$ cat config.mk
export PLATFORM = asap7
export DESIGN_NAME = ps2_mouse_rx
export DESIGN_NICKNAME = d
export VERILOG_FILES = /design/src/rtl/ps2_pkg.sv /design/src/rtl/ps2_line_filter.sv /design/src/rtl/ps2_mouse_rx.sv
export SDC_FILE = /design/constraint.sdc
export NUM_CORES = 1
export LEC_CHECK = 0
export BUFFER_PORTS_ARGS = -buffer_cell BUFx2_ASAP7_75t_R
export CORE_MARGIN = 1.5
export CORE_UTILIZATION = 60
export CORNER = BC
export CTS_CLUSTER_DIAMETER = 5
export DETAILED_ROUTE_END_ITERATION = 10
export GPL_ROUTABILITY_DRIVEN = 0
export PLACE_DENSITY = 0.79
export SKIP_CTS_REPAIR_TIMING = 1
export SLEW_MARGIN = 20
export SYNTH_ARGS = -nofsm -noshare
export SYNTH_HDL_FRONTEND = slang
export SYNTH_SLANG_ARGS = --single-unit
$ cat constraint.sdc
# times in ps, capacitances in fF
create_clock -name clk_sys -period 285 [get_ports clk_sys]
set_input_delay 28.5 -clock clk_sys [delete_from_list [all_inputs] [get_ports clk_sys]]
set_output_delay 28.5 -clock clk_sys [all_outputs]
set_load 0.5 [all_outputs]
$ cat src/rtl/ps2_pkg.sv
// ps2_pkg: types and constants shared by the PS/2 mouse receiver and the
// downstream 7-segment/LED control stage.
//   frame_state_t   : frame deserialiser states
//   PS2_DATA_BITS   : data bits per PS/2 frame
//   PKT_*_LSB       : field offsets inside the 24-bit mouse packet
//   SYNC_BIT        : bit of the status byte that is always 1
package ps2_pkg;

  typedef enum logic [1:0] {
    IDLE   = 2'd0,
    DATA   = 2'd1,
    PARITY = 2'd2,
    STOP   = 2'd3
  } frame_state_t;

  localparam int unsigned PS2_DATA_BITS  = 8;
  localparam int unsigned PKT_W          = 24;
  localparam int unsigned PKT_STATUS_LSB = 0;
  localparam int unsigned PKT_X_LSB      = 8;
  localparam int unsigned PKT_Y_LSB      = 16;
  localparam int unsigned SYNC_BIT       = 3;

  // Odd parity: data bits plus parity bit must hold an odd number of ones.
  function automatic logic odd_parity_ok(input logic [PS2_DATA_BITS-1:0] d,
                                         input logic                     p);
    return ^{d, p};
  endfunction

endpackage

$ cat src/rtl/ps2_line_filter.sv
// ps2_line_filter: conditions one raw PS/2 line.
//   2-flop synchroniser, then a stability filter: the filtered value follows
//   the synchronised value only after FILT_LEN consecutive differing samples.
//   Optional one-cycle falling-edge pulse of the filtered value (EDGE_EN).
// Ports:
//   clk_i, rst_ni : clock, async active-low reset (line resets to idle-high)
//   line_i        : raw asynchronous line
//   filt_o        : filtered line level
//   fall_o        : one-cycle pulse when filt_o goes 1 -> 0 (0 if !EDGE_EN)
module ps2_line_filter #(
  parameter int unsigned FILT_LEN = 8,
  parameter bit          EDGE_EN  = 1'b1
) (
  input  logic clk_i,
  input  logic rst_ni,
  input  logic line_i,
  output logic filt_o,
  output logic fall_o
);

  localparam int unsigned CNT_W = (FILT_LEN > 1) ? $clog2(FILT_LEN) : 1;

  logic [1:0]       sync_q;
  logic [CNT_W-1:0] cnt_q, cnt_d;
  logic             filt_q, filt_d;
  logic             fall_q;

  // Counter tracks how long the synchronised level has disagreed with filt_q.
  always_comb begin
    cnt_d  = '0;
    filt_d = filt_q;
    if (sync_q[1] != filt_q) begin
      if (cnt_q == CNT_W'(FILT_LEN - 1)) begin
        filt_d = sync_q[1];
      end else begin
        cnt_d = cnt_q + CNT_W'(1);
      end
    end
  end

  always_ff @(posedge clk_i or negedge rst_ni) begin
    if (!rst_ni) begin
      sync_q <= 2'b11;
      cnt_q  <= '0;
      filt_q <= 1'b1;
      fall_q <= 1'b0;
    end else begin
      sync_q <= {sync_q[0], line_i};
      cnt_q  <= cnt_d;
      filt_q <= filt_d;
      fall_q <= EDGE_EN & filt_q & ~filt_d;
    end
  end

  assign filt_o = filt_q;
  assign fall_o = fall_q;

endmodule

$ cat src/rtl/ps2_mouse_rx.sv
// ps2_mouse_rx: PS/2 mouse receiver. Deserialises 11-bit PS/2 frames with
// start/parity/stop checking, assembles three accepted bytes into one packet
// and abandons partial frames/packets after TIMEOUT_CYC quiet cycles.
// Ports:
//   clk_sys, rst_n : system clock, async active-low reset
//   ps2_clk_in     : raw PS/2 clock
//   ps2_data_in    : raw PS/2 data
//   ps2pkg_vlk     : one-cycle strobe, ps2pkg_data holds a new packet
//   ps2pkg_data    : {Y, X, status}
//   frame_err      : one-cycle strobe on frame, sync-bit or timeout error
//   err_cnt        : saturating frame_err counter (only with PS2_ERR_CNT_EN)
// Optional feature macro: PS2_ERR_CNT_EN
module ps2_mouse_rx
  import ps2_pkg::*;
#(
  parameter int unsigned FILT_LEN    = 8,
  parameter int unsigned TIMEOUT_CYC = 100000
) (
  input  logic        clk_sys,
  input  logic        rst_n,
  input  logic        ps2_clk_in,
  input  logic        ps2_data_in,
  output logic        ps2pkg_vlk,
  output logic [23:0] ps2pkg_data,
  output logic        frame_err
`ifdef PS2_ERR_CNT_EN
  ,
  output logic [7:0]  err_cnt
`endif
);

  localparam int unsigned TO_W  = $clog2(TIMEOUT_CYC + 1);
  localparam int unsigned BIT_W = $clog2(PS2_DATA_BITS);

  logic fall, data_bit, clk_filt_unused, data_fall_unused;

  ps2_line_filter #(.FILT_LEN(FILT_LEN), .EDGE_EN(1'b1)) u_clk_filt (
    .clk_i (clk_sys), .rst_ni (rst_n), .line_i (ps2_clk_in),
    .filt_o(clk_filt_unused), .fall_o(fall)
  );

  ps2_line_filter #(.FILT_LEN(FILT_LEN), .EDGE_EN(1'b0)) u_data_filt (
    .clk_i (clk_sys), .rst_ni (rst_n), .line_i (ps2_data_in),
    .filt_o(data_bit), .fall_o(data_fall_unused)
  );

  frame_state_t           state_q, state_d;
  logic [BIT_W-1:0]       bit_cnt_q, bit_cnt_d;
  logic [PS2_DATA_BITS-1:0] shift_q, shift_d, byte0_q, byte0_d, byte1_q, byte1_d;
  logic                   par_q, par_d;
  logic [1:0]             idx_q, idx_d;
  logic [TO_W-1:0]        to_cnt_q, to_cnt_d;
  logic                   vlk_q, vlk_d, err_q, err_d;
  logic [PKT_W-1:0]       pkt_q, pkt_d;
  logic                   timeout_hit;

  // Timeout fires once, on the cycle the counter reaches TIMEOUT_CYC while busy.
  assign timeout_hit = !fall && (to_cnt_q == TO_W'(TIMEOUT_CYC - 1)) &&
                       ((state_q != IDLE) || (idx_q != 2'd0));

  // Frame FSM state register.
  always_ff @(posedge clk_sys or negedge rst_n) begin
    if (!rst_n) state_q <= IDLE;
    else        state_q <= state_d;
  end

  // Frame FSM next state: advances only on the filtered clock falling edge.
  always_comb begin
    state_d = state_q;
    if (fall) begin
      case (state_q)
        IDLE:    if (!data_bit) state_d = DATA;
        DATA:    if (bit_cnt_q == BIT_W'(PS2_DATA_BITS - 1)) state_d = PARITY;
        PARITY:  state_d = STOP;
        STOP:    state_d = IDLE;
        default: state_d = IDLE;
      endcase
    end else if (timeout_hit) begin
      state_d = IDLE;
    end
  end

  // Datapath and output next values: shifter, byte index, packet, strobes.
  always_comb begin
    bit_cnt_d = bit_cnt_q;
    shift_d   = shift_q;
    par_d     = par_q;
    idx_d     = idx_q;
    byte0_d   = byte0_q;
    byte1_d   = byte1_q;
    pkt_d     = pkt_q;
    vlk_d     = 1'b0;
    err_d     = 1'b0;
    if (fall) begin
      to_cnt_d = '0;
    end else if (to_cnt_q == TO_W'(TIMEOUT_CYC)) begin
      to_cnt_d = to_cnt_q;
    end else begin
      to_cnt_d = to_cnt_q + TO_W'(1);
    end

    if (fall) begin
      case (state_q)
        IDLE: bit_cnt_d = '0;
        DATA: begin
          shift_d   = {data_bit, shift_q[PS2_DATA_BITS-1:1]};
          bit_cnt_d = bit_cnt_q + BIT_W'(1);
        end
        PARITY: par_d = data_bit;
        STOP: begin
          if (data_bit && odd_parity_ok(shift_q, par_q)) begin
            case (idx_q)
              2'd0: begin
                // A first byte without the sync bit is dropped to resync.
                if (shift_q[SYNC_BIT]) begin
                  byte0_d = shift_q;
                  idx_d   = 2'd1;
                end else begin
                  err_d = 1'b1;
                end
              end
              2'd1: begin
                byte1_d = shift_q;
                idx_d   = 2'd2;
              end
              default: begin
                pkt_d[PKT_STATUS_LSB +: PS2_DATA_BITS] = byte0_q;
                pkt_d[PKT_X_LSB      +: PS2_DATA_BITS] = byte1_q;
                pkt_d[PKT_Y_LSB      +: PS2_DATA_BITS] = shift_q;
                vlk_d = 1'b1;
                idx_d = 2'd0;
              end
            endcase
          end else begin
            err_d = 1'b1;
            idx_d = 2'd0;
          end
        end
        default: ;
      endcase
    end else if (timeout_hit) begin
      idx_d = 2'd0;
      err_d = 1'b1;
    end
  end

  always_ff @(posedge clk_sys or negedge rst_n) begin
    if (!rst_n) begin
      bit_cnt_q <= '0;
      shift_q   <= '0;
      par_q     <= 1'b0;
      idx_q     <= 2'd0;
      byte0_q   <= '0;
      byte1_q   <= '0;
      to_cnt_q  <= '0;
      pkt_q     <= '0;
      vlk_q     <= 1'b0;
      err_q     <= 1'b0;
    end else begin
      bit_cnt_q <= bit_cnt_d;
      shift_q   <= shift_d;
      par_q     <= par_d;
      idx_q     <= idx_d;
      byte0_q   <= byte0_d;
      byte1_q   <= byte1_d;
      to_cnt_q  <= to_cnt_d;
      pkt_q     <= pkt_d;
      vlk_q     <= vlk_d;
      err_q     <= err_d;
    end
  end

  assign ps2pkg_vlk  = vlk_q;
  assign ps2pkg_data = pkt_q;
  assign frame_err   = err_q;

`ifdef PS2_ERR_CNT_EN
  logic [7:0] err_cnt_q;

  // Saturating count of frame_err pulses.
  always_ff @(posedge clk_sys or negedge rst_n) begin
    if (!rst_n) begin
      err_cnt_q <= 8'h00;
    end else if (err_q && (err_cnt_q != 8'hFF)) begin
      err_cnt_q <= err_cnt_q + 8'h01;
    end
  end

  assign err_cnt = err_cnt_q;
`endif

endmodule

==> reports/qor.csv, run 1 <==
stage;metric;value;unit
run_status;status;finished, violations left;
run_status;failing checks;negative hold slack;
critical_path;crit-path max cell delay;57;ps
power_and_ir_drop;static leakage;0.0334;uW
logic_synthesis;post-synth top area cell;DFFASRHQNx1;
global_routing;grt ovf;0;
sta;Slew @ Worst Pin;116;ps
logic_synthesis;Synth top cells by count;DFFASRHQNx1, INVx1, OA21x2;
logic_synthesis;synthesized area per cell;0.153;sq um
global_routing;M3 Track Usage GR;14.1;%
detailed_routing;drc violations;0;
final_layout;fraction of layout instances using a drive strength above 1;26.3;%
flow_run;Max-cap violations;0;
critical_path;Startpoint Class;flip-flop;
floorplan;Die Span Y;13.0;um
global_routing;first-pass GRT wire length;1640;um
sta;hold_ws;-0.528;ps
critical_path;Worst Path Arrival;300;ps
floorplan;core area;97.1;sq um
critical_path;Worst R2R Path Depth;6;
logic_synthesis;top-count cell post-synth;DFFASRHQNx1;
sta;Final Slew Violations;0;
logic_synthesis;FF+latch count, synth;88;
critical_path;critical path's slowest cell;AND4x2;
logic_synthesis;Yosys cell types;26;
critical_path;CP Buf/Inv Count;0;
sta;Final min period;264;ps
detailed_routing;WL final;966;um
sta;RSZ-0062 raised after global routing;false;
final_layout;Final #Nets;520;
clock_network;TritonCTS Buffers;9;
global_routing;total track usage;7.36;%
place;Place WS;28.9;ps
final_layout;Ant. Diodes;0;
critical_path;WS Path Type;flip-flop to flip-flop;
sta;Setup TNS;0;ps
detailed_routing;Via-to-Cell Ratio;6.61;
critical_path;WP data required;321;ps
critical_path;crit-path cells;XNOR2x2 > XNOR2x2 > XNOR2x2 > XNOR2x2 > AND4x2 > OA21x2;
sta;final hold viol count;2;
clock_network;CTS Root Cell;BUFx2;
logic_synthesis;Mapped Area;60.2;sq um
logic_synthesis;Synth Warn #;1;
critical_path;Top delay family on crit path;XOR/XNOR gates;
logic_synthesis;Main synth FF type;DFFASRHQNx1;
sta;worst relative slew slack;63.7;%
clock_network;CTS max path bufs;2;
critical_path;critical path depth;6;
final_layout;Layout Area Growth over Synthesis;15.9;%
floorplan;row count;36;
sta;period utilization;92.7;%
logic_synthesis;sequential-to-total area share from yosys stat;55.4;%
clock_network;Clock Latency Late Sink;49;ps
power_and_ir_drop;Tot Pwr;802;uW
critical_path;cell mode on critical path;XNOR2x2;
sta;setup violators final;0;
floorplan;die area;169;sq um
clock_network;H-Tree Depth;3;
clock_network;CTS clk-pin slew, worst paths;33;ps
logic_synthesis;Syn Inst Count;393;
logic_synthesis;FFs w/ async S/R, synth;100;%
logic_synthesis;top cells by area, synth;DFFASRHQNx1, OA21x2, OR4x1, INVx1, NAND2x1;
logic_synthesis;top cell type's share of synthesized area;55.4;%
detailed_routing;initial drt markers;89;
sta;Max Clock Skew;5.32;ps
detailed_routing;Vias;3919;
global_routing;M2 usage;18.0;%
sta;final worst slack;20.8;ps
global_routing;largest net degree at the start of global routing;32;
global_routing;GRT Max-Usage Layer;M2;
min_path;Tightest Hold Check Type;input pin to async pin;
detailed_routing;post-route ant nets;0;
global_routing;number of global-route vias before repair;3554;
detailed_routing;Initial DRT Pass Iterations;3;
critical_path;Worst setup EP type;flip-flop;
power_and_ir_drop;pwr dens;11500;mW/mm^2
floorplan;Initial Util;62.0;%
floorplan;Top-Level Pins;30;
detailed_routing;Avg WL per Cell;1.63;um
floorplan;Chip Width;13.0;um
place;HPWL Detailed;691;um
sta;fmax;3.78;GHz
place;placed cell count;570;
critical_path;R2R Setup Slk;21;ps
power_and_ir_drop;Max IR drop VDD;5370;uV
final_layout;final-layout fill cell count;506;
clock_network;CTS tree;done;
clock_network;Num Clock Sinks;88;
global_routing;grt M4 use;2.12;%
place;PortBufs;29;
final_layout;non-filler cells, final;593;
critical_path;CP max FO;25;
-- path summary, 6_finish.rpt --
| path | startpoint | end |
|---|---|---|
| worst max-delay path | shift_q[1] | ps2pkg_data[1] |
| worst min-delay path | rst_n | ps2pkg_data[14] |
| worst max register to register | shift_q[1] | ps2pkg_data[1] |
| worst min register to register | u_data_filt.sync_q[0] | u_data_filt.sync_q[1] |
| max in group asynchronous | rst_n | ps2pkg_data[19] |
| min in group clk_sys | ps2_clk_in | u_clk_filt.sync_q[0] |
-- where the power goes --
| part | internal [uW] | switching, uW | leakage [uW] |
|---|---|---|---|
| Clock | 125 | 165 | 0.00137 |
| Sequential | 327 | 44.7 | 0.00901 |
| Combinational | 70.7 | 69.2 | 0.0230 |
-- stage by stage --
stage	cell area (sq um)	util [%]	hold WS [ps]
finish	69.7	71.8	-0.528
global route	69.7	71.8	2.36
CTS	69.2	71.3	-26.8
detailed placement	67.5	69.5	29.6
global placement	67.5	69.5	29.5
floorplan	64.0	-	2.71
-- cells by family after synthesis --
| logic type | synth area share, % |
|---|---|
| buf+inv | 7.36 |
| xor+xnor | 4.26 |
| simple gates | 21.0 |
| other cells | 0.0727 |
| flops | 55.4 |
| compound gates | 11.9 |
-- metal layers --
layer,routed length [um],vias up
M1,-,1464
M2,381,2206
M3,474,225
M4,92,24
M5,17,0
M6,0,0
M7,0,-
-- sequential cells by signal, summed over array words and instances, names as in the netlist --
register	cells
u_data_filt.cnt_q	3
u_clk_filt.sync_q	2
byte1_q	8
u_data_filt.filt_o	1
par_q	1
to_cnt_q	17
ps2pkg_vlk	1
byte0_q	8
u_clk_filt.fall_o	1
shift_q	8
u_data_filt.sync_q	2
bit_cnt_q	3
u_clk_filt.cnt_q	3
ps2pkg_data	24
state_q	2
u_clk_filt.filt_o	1
frame_err	1
idx_q	2
-- final cells by class --
class,count,area (sq um),area share (%)
timing repair buffer,45,3.41,4.89
clock buffer,12,1.36,1.94
multi-input combinational,217,22.4,32.1
tap,72,2.10,3.01
inverter,67,2.93,4.20
sequential,88,33.4,47.8
clock inverter,4,0.379,0.544
tie,88,3.85,5.52
-- cells in the final DEF (no fill, tap or decap), drive strengths merged, types with 2 or more instances in the layout --
cell type and n:
OR2 7, NOR2 2, AND4 12, DFFASRHQN 88
OAI22 2, OR5 4, OR4 32, OA21 44
INV 71, AOI21 9, OAI21 7, XOR2 9
AO21 3, AND3 21, BUF 57, AND2 7
OR3 19, NAND2 29, XNOR2 7, TIEHI 88
-- worst reg2reg max path, stage by stage (launching register included) --
cell,delay [ps]
DFFASRHQNx1,57
XNOR2x2,30
XNOR2x2,21
XNOR2x2,27
XNOR2x2,29
AND4x2,58
OA21x2,31
Note: power is estimated with default switching activity, not from simulation.
==> run 2: changes to the inputs <==
- CORE_UTILIZATION: 60 -> 32
- PLACE_DENSITY: 0.79 -> 0.48
==> reports/qor.csv, run 2 (synthesis results as in run 1) <==
stage;metric;value;unit;change
critical_path;critical path depth;6;;unchanged
critical_path;CP Buf/Inv Count;0;;unchanged
clock_network;CTS tree;done;;
place;HPWL Detailed;743;um;+7.5%
sta;period utilization;93.6;%;+0.94 points
floorplan;die area;279;sq um;+65%
power_and_ir_drop;static leakage;0.0334;uW;about the same
critical_path;crit-path cells;XNOR2x2 > XNOR2x2 > XNOR2x2 > XNOR2x2 > AND4x2 > OA21x2;;
critical_path;cell mode on critical path;XNOR2x2;;
detailed_routing;drc violations;0;;unchanged
sta;final hold viol count;0;;-2
critical_path;crit-path max cell delay;54;ps;-4 ps
sta;fmax;3.75;GHz;-1.0%
critical_path;Worst setup EP type;flip-flop;;
clock_network;CTS max path bufs;2;;unchanged
global_routing;total track usage;4.74;%;-2.6 points
final_layout;Layout Area Growth over Synthesis;17.2;%;
clock_network;H-Tree Depth;3;;unchanged
clock_network;CTS Root Cell;BUFx4;;
critical_path;WP data required;320;ps;about the same
min_path;Tightest Hold Check Type;input pin to async pin;;
final_layout;commonest cells after routing, fill and taps aside;DFFASRHQNx1, TIEHIx1, INVx1, OA21x2, BUFx2;;
power_and_ir_drop;Max IR drop VDD;3230;uV;-40%
final_layout;max reg flops;24;;unchanged
sta;worst relative slew slack;61.5;%;-2.2 points
detailed_routing;post-route ant nets;0;;unchanged
critical_path;Top delay family on crit path;XOR/XNOR gates;;
global_routing;largest net degree at the start of global routing;40;;+25%
floorplan;Top-Level Pins;30;;unchanged
critical_path;Worst Path Arrival;302;ps;+2 ps
detailed_routing;Initial DRT Pass Iterations;3;;unchanged
clock_network;Num Clock Sinks;88;;unchanged
final_layout;fraction of layout instances using a drive strength above 1;26.4;%;+0.14 points
critical_path;Startpoint Class;flip-flop;;
place;PortBufs;29;;unchanged
detailed_routing;initial drt markers;66;;-26%
sta;RSZ-0062 raised after global routing;false;;
global_routing;grt ovf;0;;unchanged
power_and_ir_drop;Tot Pwr;793;uW;-1.0%
critical_path;WS Path Type;flip-flop to flip-flop;;
clock_network;CTS clk-pin slew, worst paths;20;ps;-13 ps
global_routing;first-pass GRT wire length;1730;um;+5.7%
critical_path;critical path's slowest cell;DFFASRHQNx1;;
floorplan;Die Span Y;16.7;um;+28%
sta;setup violators final;0;;unchanged
run_status;status;finished clean;;
final_layout;Ant. Diodes;0;;unchanged
sta;Final min period;267;ps;+2.68 ps
critical_path;Worst R2R Path Depth;6;;unchanged
clock_network;TritonCTS Buffers;9;;unchanged
detailed_routing;Via-to-Cell Ratio;6.11;;-7.5%
final_layout;Final #Nets;521;;+0.19%
floorplan;Chip Width;16.7;um;+28%
clock_network;Clock Latency Late Sink;48;ps;about the same
detailed_routing;WL final;1060;um;+9.9%
floorplan;row count;50;;+39%
floorplan;core area;184;sq um;+90%
global_routing;number of global-route vias before repair;3401;;-4.3%
floorplan;Initial Util;32.6;%;-29 points
critical_path;CP max FO;25;;unchanged
sta;Max Clock Skew;3.28;ps;-2.04 ps
sta;Final Slew Violations;0;;unchanged
detailed_routing;Avg WL per Cell;1.71;um;+4.8%
detailed_routing;Vias;3802;;-3.0%
sta;Slew @ Worst Pin;123;ps;+7.06 ps
power_and_ir_drop;pwr dens;11300;mW/mm^2;-2.1%
flow_run;Max-cap violations;0;;unchanged
sta;Setup TNS;0;ps;unchanged
run 2: cell type report:
| cell class | instances | area, sq um |
|---|---|---|
| flip-flops and latches | 88 | 33.4 |
| clock buffers | 12 | 1.30 |
| well taps | 100 | 2.92 |
| tie cells | 88 | 3.85 |
| multi-input cells | 217 | 22.4 |
| inverters | 67 | 2.93 |
| clock inverters | 4 | 0.321 |
| repair buffers | 46 | 3.50 |
| fillers | 938 | 114 |
run 2: final timing paths:
kind | start | to | slack (ps)
max in group asynchronous | rst_n | byte1_q[0] | 190
hold reg to reg | u_data_filt.sync_q[0] | u_data_filt.sync_q[1] | 31
setup reg to reg | shift_q[1] | ps2pkg_data[3] | 18
setup / recovery | shift_q[1] | ps2pkg_data[3] | 18
hold / removal | rst_n | to_cnt_q[2] | 6
min in group clk_sys | ps2_clk_in | u_clk_filt.sync_q[0] | 13
run 2: stage by stage:
step / worst slack, ps / instance area [sq um] / util, % / instances / hold slack, ps
2_1_floorplan: 32.8 / 64.0 / - / 480 / 2.71
3_3_place_gp: 28.9 / 68.4 / 37.1 / 599 / 29.7
3_5_place_dp: 26.0 / 68.4 / 37.1 / 599 / 29.6
4_1_cts: 22.9 / 70.0 / 38.0 / 615 / -25.6
5_1_grt: 15.3 / 70.5 / 38.2 / 622 / 8.18
6_report: 18.1 / 70.5 / 38.2 / 622 / 6.05
run 2: where the power goes:
part / internal [uW] / leakage, uW / switching, uW
Clock: 116 / 0.00123 / 162
Sequential: 327 / 0.00901 / 38.6
Combinational: 74.5 / 0.0232 / 74.8
run 2: routing by layer:
layer / GRT usage [%] / wire length [um]
M7: 0 / 0
M6: 0 / 0
M5: 1.48 / 21
M4: 1.71 / 71
M3: 8.28 / 476
M2: 11.9 / 493
==> run 3: changes to the inputs <==
- BUFFER_PORTS_ARGS: -buffer_cell BUFx2_ASAP7_75t_R -> -buffer_cell BUFx4_ASAP7_75t_R
==> reports/qor.csv, run 3 (synthesis results as in run 1) <==
stage;metric;value;unit;change
floorplan;die area;279;sq um;unchanged
floorplan;row count;50;;unchanged
sta;period utilization;92.4;%;-1.2 points
critical_path;WP data required;320;ps;about the same
floorplan;Initial Util;32.6;%;unchanged
clock_network;CTS clk-pin slew, worst paths;19;ps;about the same
detailed_routing;Avg WL per Cell;1.71;um;about the same
final_layout;Ant. Diodes;0;;unchanged
power_and_ir_drop;Max IR drop VDD;3160;uV;-2.0%
floorplan;Top-Level Pins;30;;unchanged
critical_path;Worst R2R Path Depth;6;;unchanged
detailed_routing;Initial DRT Pass Iterations;3;;unchanged
critical_path;R2R Setup Slk;22;ps;+4 ps
final_layout;final-layout fill cell count;931;;-0.75%
min_path;Tightest Hold Check Type;input pin to async pin;;
detailed_routing;WL final;1060;um;-0.28%
sta;setup violators final;0;;unchanged
floorplan;Die Span Y;16.7;um;unchanged
sta;final hold viol count;0;;unchanged
place;HPWL Detailed;735;um;-1.0%
global_routing;first-pass GRT wire length;1760;um;+1.7%
sta;worst relative slew slack;58.5;%;-3.0 points
sta;Slew @ Worst Pin;133;ps;+9.46 ps
detailed_routing;Via-to-Cell Ratio;6.22;;+1.8%
detailed_routing;initial drt markers;101;;+53%
final_layout;non-filler cells, final;620;;-0.32%
final_layout;Final #Nets;519;;-0.38%
critical_path;Worst Path Arrival;298;ps;-4 ps
clock_network;Num Clock Sinks;88;;unchanged
sta;fmax;3.80;GHz;+1.3%
global_routing;grt M4 use;1.54;%;-0.17 points
global_routing;total track usage;4.81;%;+0.071 points
flow_run;Max-cap violations;0;;unchanged
detailed_routing;Vias;3857;;+1.4%
place;placed cell count;599;;unchanged
clock_network;H-Tree Depth;3;;unchanged
global_routing;GRT Max-Usage Layer;M2;;
detailed_routing;post-route ant nets;0;;unchanged
clock_network;CTS max path bufs;2;;unchanged
place;PortBufs;29;;unchanged
sta;Max Clock Skew;2.65;ps;-0.634 ps
floorplan;core area;184;sq um;unchanged
critical_path;WS Path Type;flip-flop to flip-flop;;
critical_path;RR Endpoint;ps2pkg_data[2];;
critical_path;worst r2r src;shift_q[1];;
detailed_routing;drc violations;0;;unchanged
final_layout;max reg flops;24;;unchanged
final_layout;fraction of layout instances using a drive strength above 1;26.2;%;-0.28 points
sta;RSZ-0062 raised after global routing;false;;
global_routing;largest net degree at the start of global routing;60;;+50%
clock_network;TritonCTS Buffers;9;;unchanged
final_layout;Layout Area Growth over Synthesis;19.3;%;
global_routing;M3 Track Usage GR;8.40;%;+0.12 points
critical_path;Worst setup EP type;flip-flop;;
clock_network;Clock Latency Late Sink;48;ps;about the same
global_routing;number of global-route vias before repair;3535;;+3.9%
run_status;status;finished clean;;
critical_path;Startpoint Class;flip-flop;;
final_layout;commonest cells after routing, fill and taps aside;DFFASRHQNx1, TIEHIx1, INVx1, OA21x2, BUFx4;;
power_and_ir_drop;pwr dens;12000;mW/mm^2;+6.8%
global_routing;grt ovf;0;;unchanged
clock_network;CTS Root Cell;BUFx4;;
sta;Final min period;263;ps;-3.54 ps
critical_path;CP max FO;25;;unchanged
sta;Final Slew Violations;0;;unchanged
clock_network;CTS tree;done;;
sta;Setup TNS;0;ps;unchanged
power_and_ir_drop;Tot Pwr;863;uW;+8.7%
power_and_ir_drop;static leakage;0.0350;uW;+4.9%
floorplan;Chip Width;16.7;um;unchanged
global_routing;M2 usage;12.1;%;+0.18 points
-- run 3: worst max path at each step --
stage	start	slack [ps]	to	cells past startpoint
6_report	shift_q[1]	22	ps2pkg_data[2]	6
5_1_grt	shift_q[1]	17	ps2pkg_data[2]	6
4_1_cts	shift_q[7]	24	ps2pkg_data[23]	6
3_5_place_dp	shift_q[1]	26	ps2pkg_data[23]	6
3_3_place_gp	shift_q[1]	28	ps2pkg_data[22]	6
2_1_floorplan	to_cnt_q[1]	33	to_cnt_q[16]	7
-- run 3: stage by stage --
| step | hold slack, ps | instance area, sq um | setup WS (ps) | util (%) |
|---|---|---|---|---|
| finish | 3.31 | 71.8 | 21.6 | 38.9 |
| global route | 2.49 | 71.8 | 17.3 | 38.9 |
| CTS | -20.2 | 71.4 | 24.0 | 38.7 |
| detailed placement | 31.1 | 69.2 | 25.7 | 37.5 |
| global placement | 31.2 | 69.2 | 28.2 | 37.5 |
| floorplan | 2.71 | 64.0 | 32.8 | - |
-- run 3: critical path, cell delays in order, from the launching register on --
cell and delay, ps:
DFFASRHQNx1 53, XNOR2x2 29, XNOR2x2 21, XNOR2x2 27, XNOR2x2 29, AND4x2 58, OA21x2 27
-- run 3: final cells by class --
class | instances | area, sq um | share of cell area [%]
repair buffers | 44 | 4.20 | 5.85
flip-flops and latches | 88 | 33.4 | 46.5
inverters | 67 | 2.93 | 4.08
well taps | 100 | 2.92 | 4.06
clock buffers | 16 | 2.17 | 3.03
tie cells | 88 | 3.85 | 5.36
multi-input cells | 217 | 22.4 | 31.1
-- run 3: power breakdown --
part           total [uW]  switching (uW)  internal (uW)  leakage, uW
sequential            365            38.1            327      0.00901
combinational         149            74.8           74.6       0.0242
clock                 348             154            194      0.00184
-- run 3: metal layers --
metal / part of all wire (%) / wire (um)
M2: 46 / 490
M3: 45 / 475
M4: 6.5 / 69
M5: 2.2 / 23
M6: 0 / 0
M7: 0 / 0
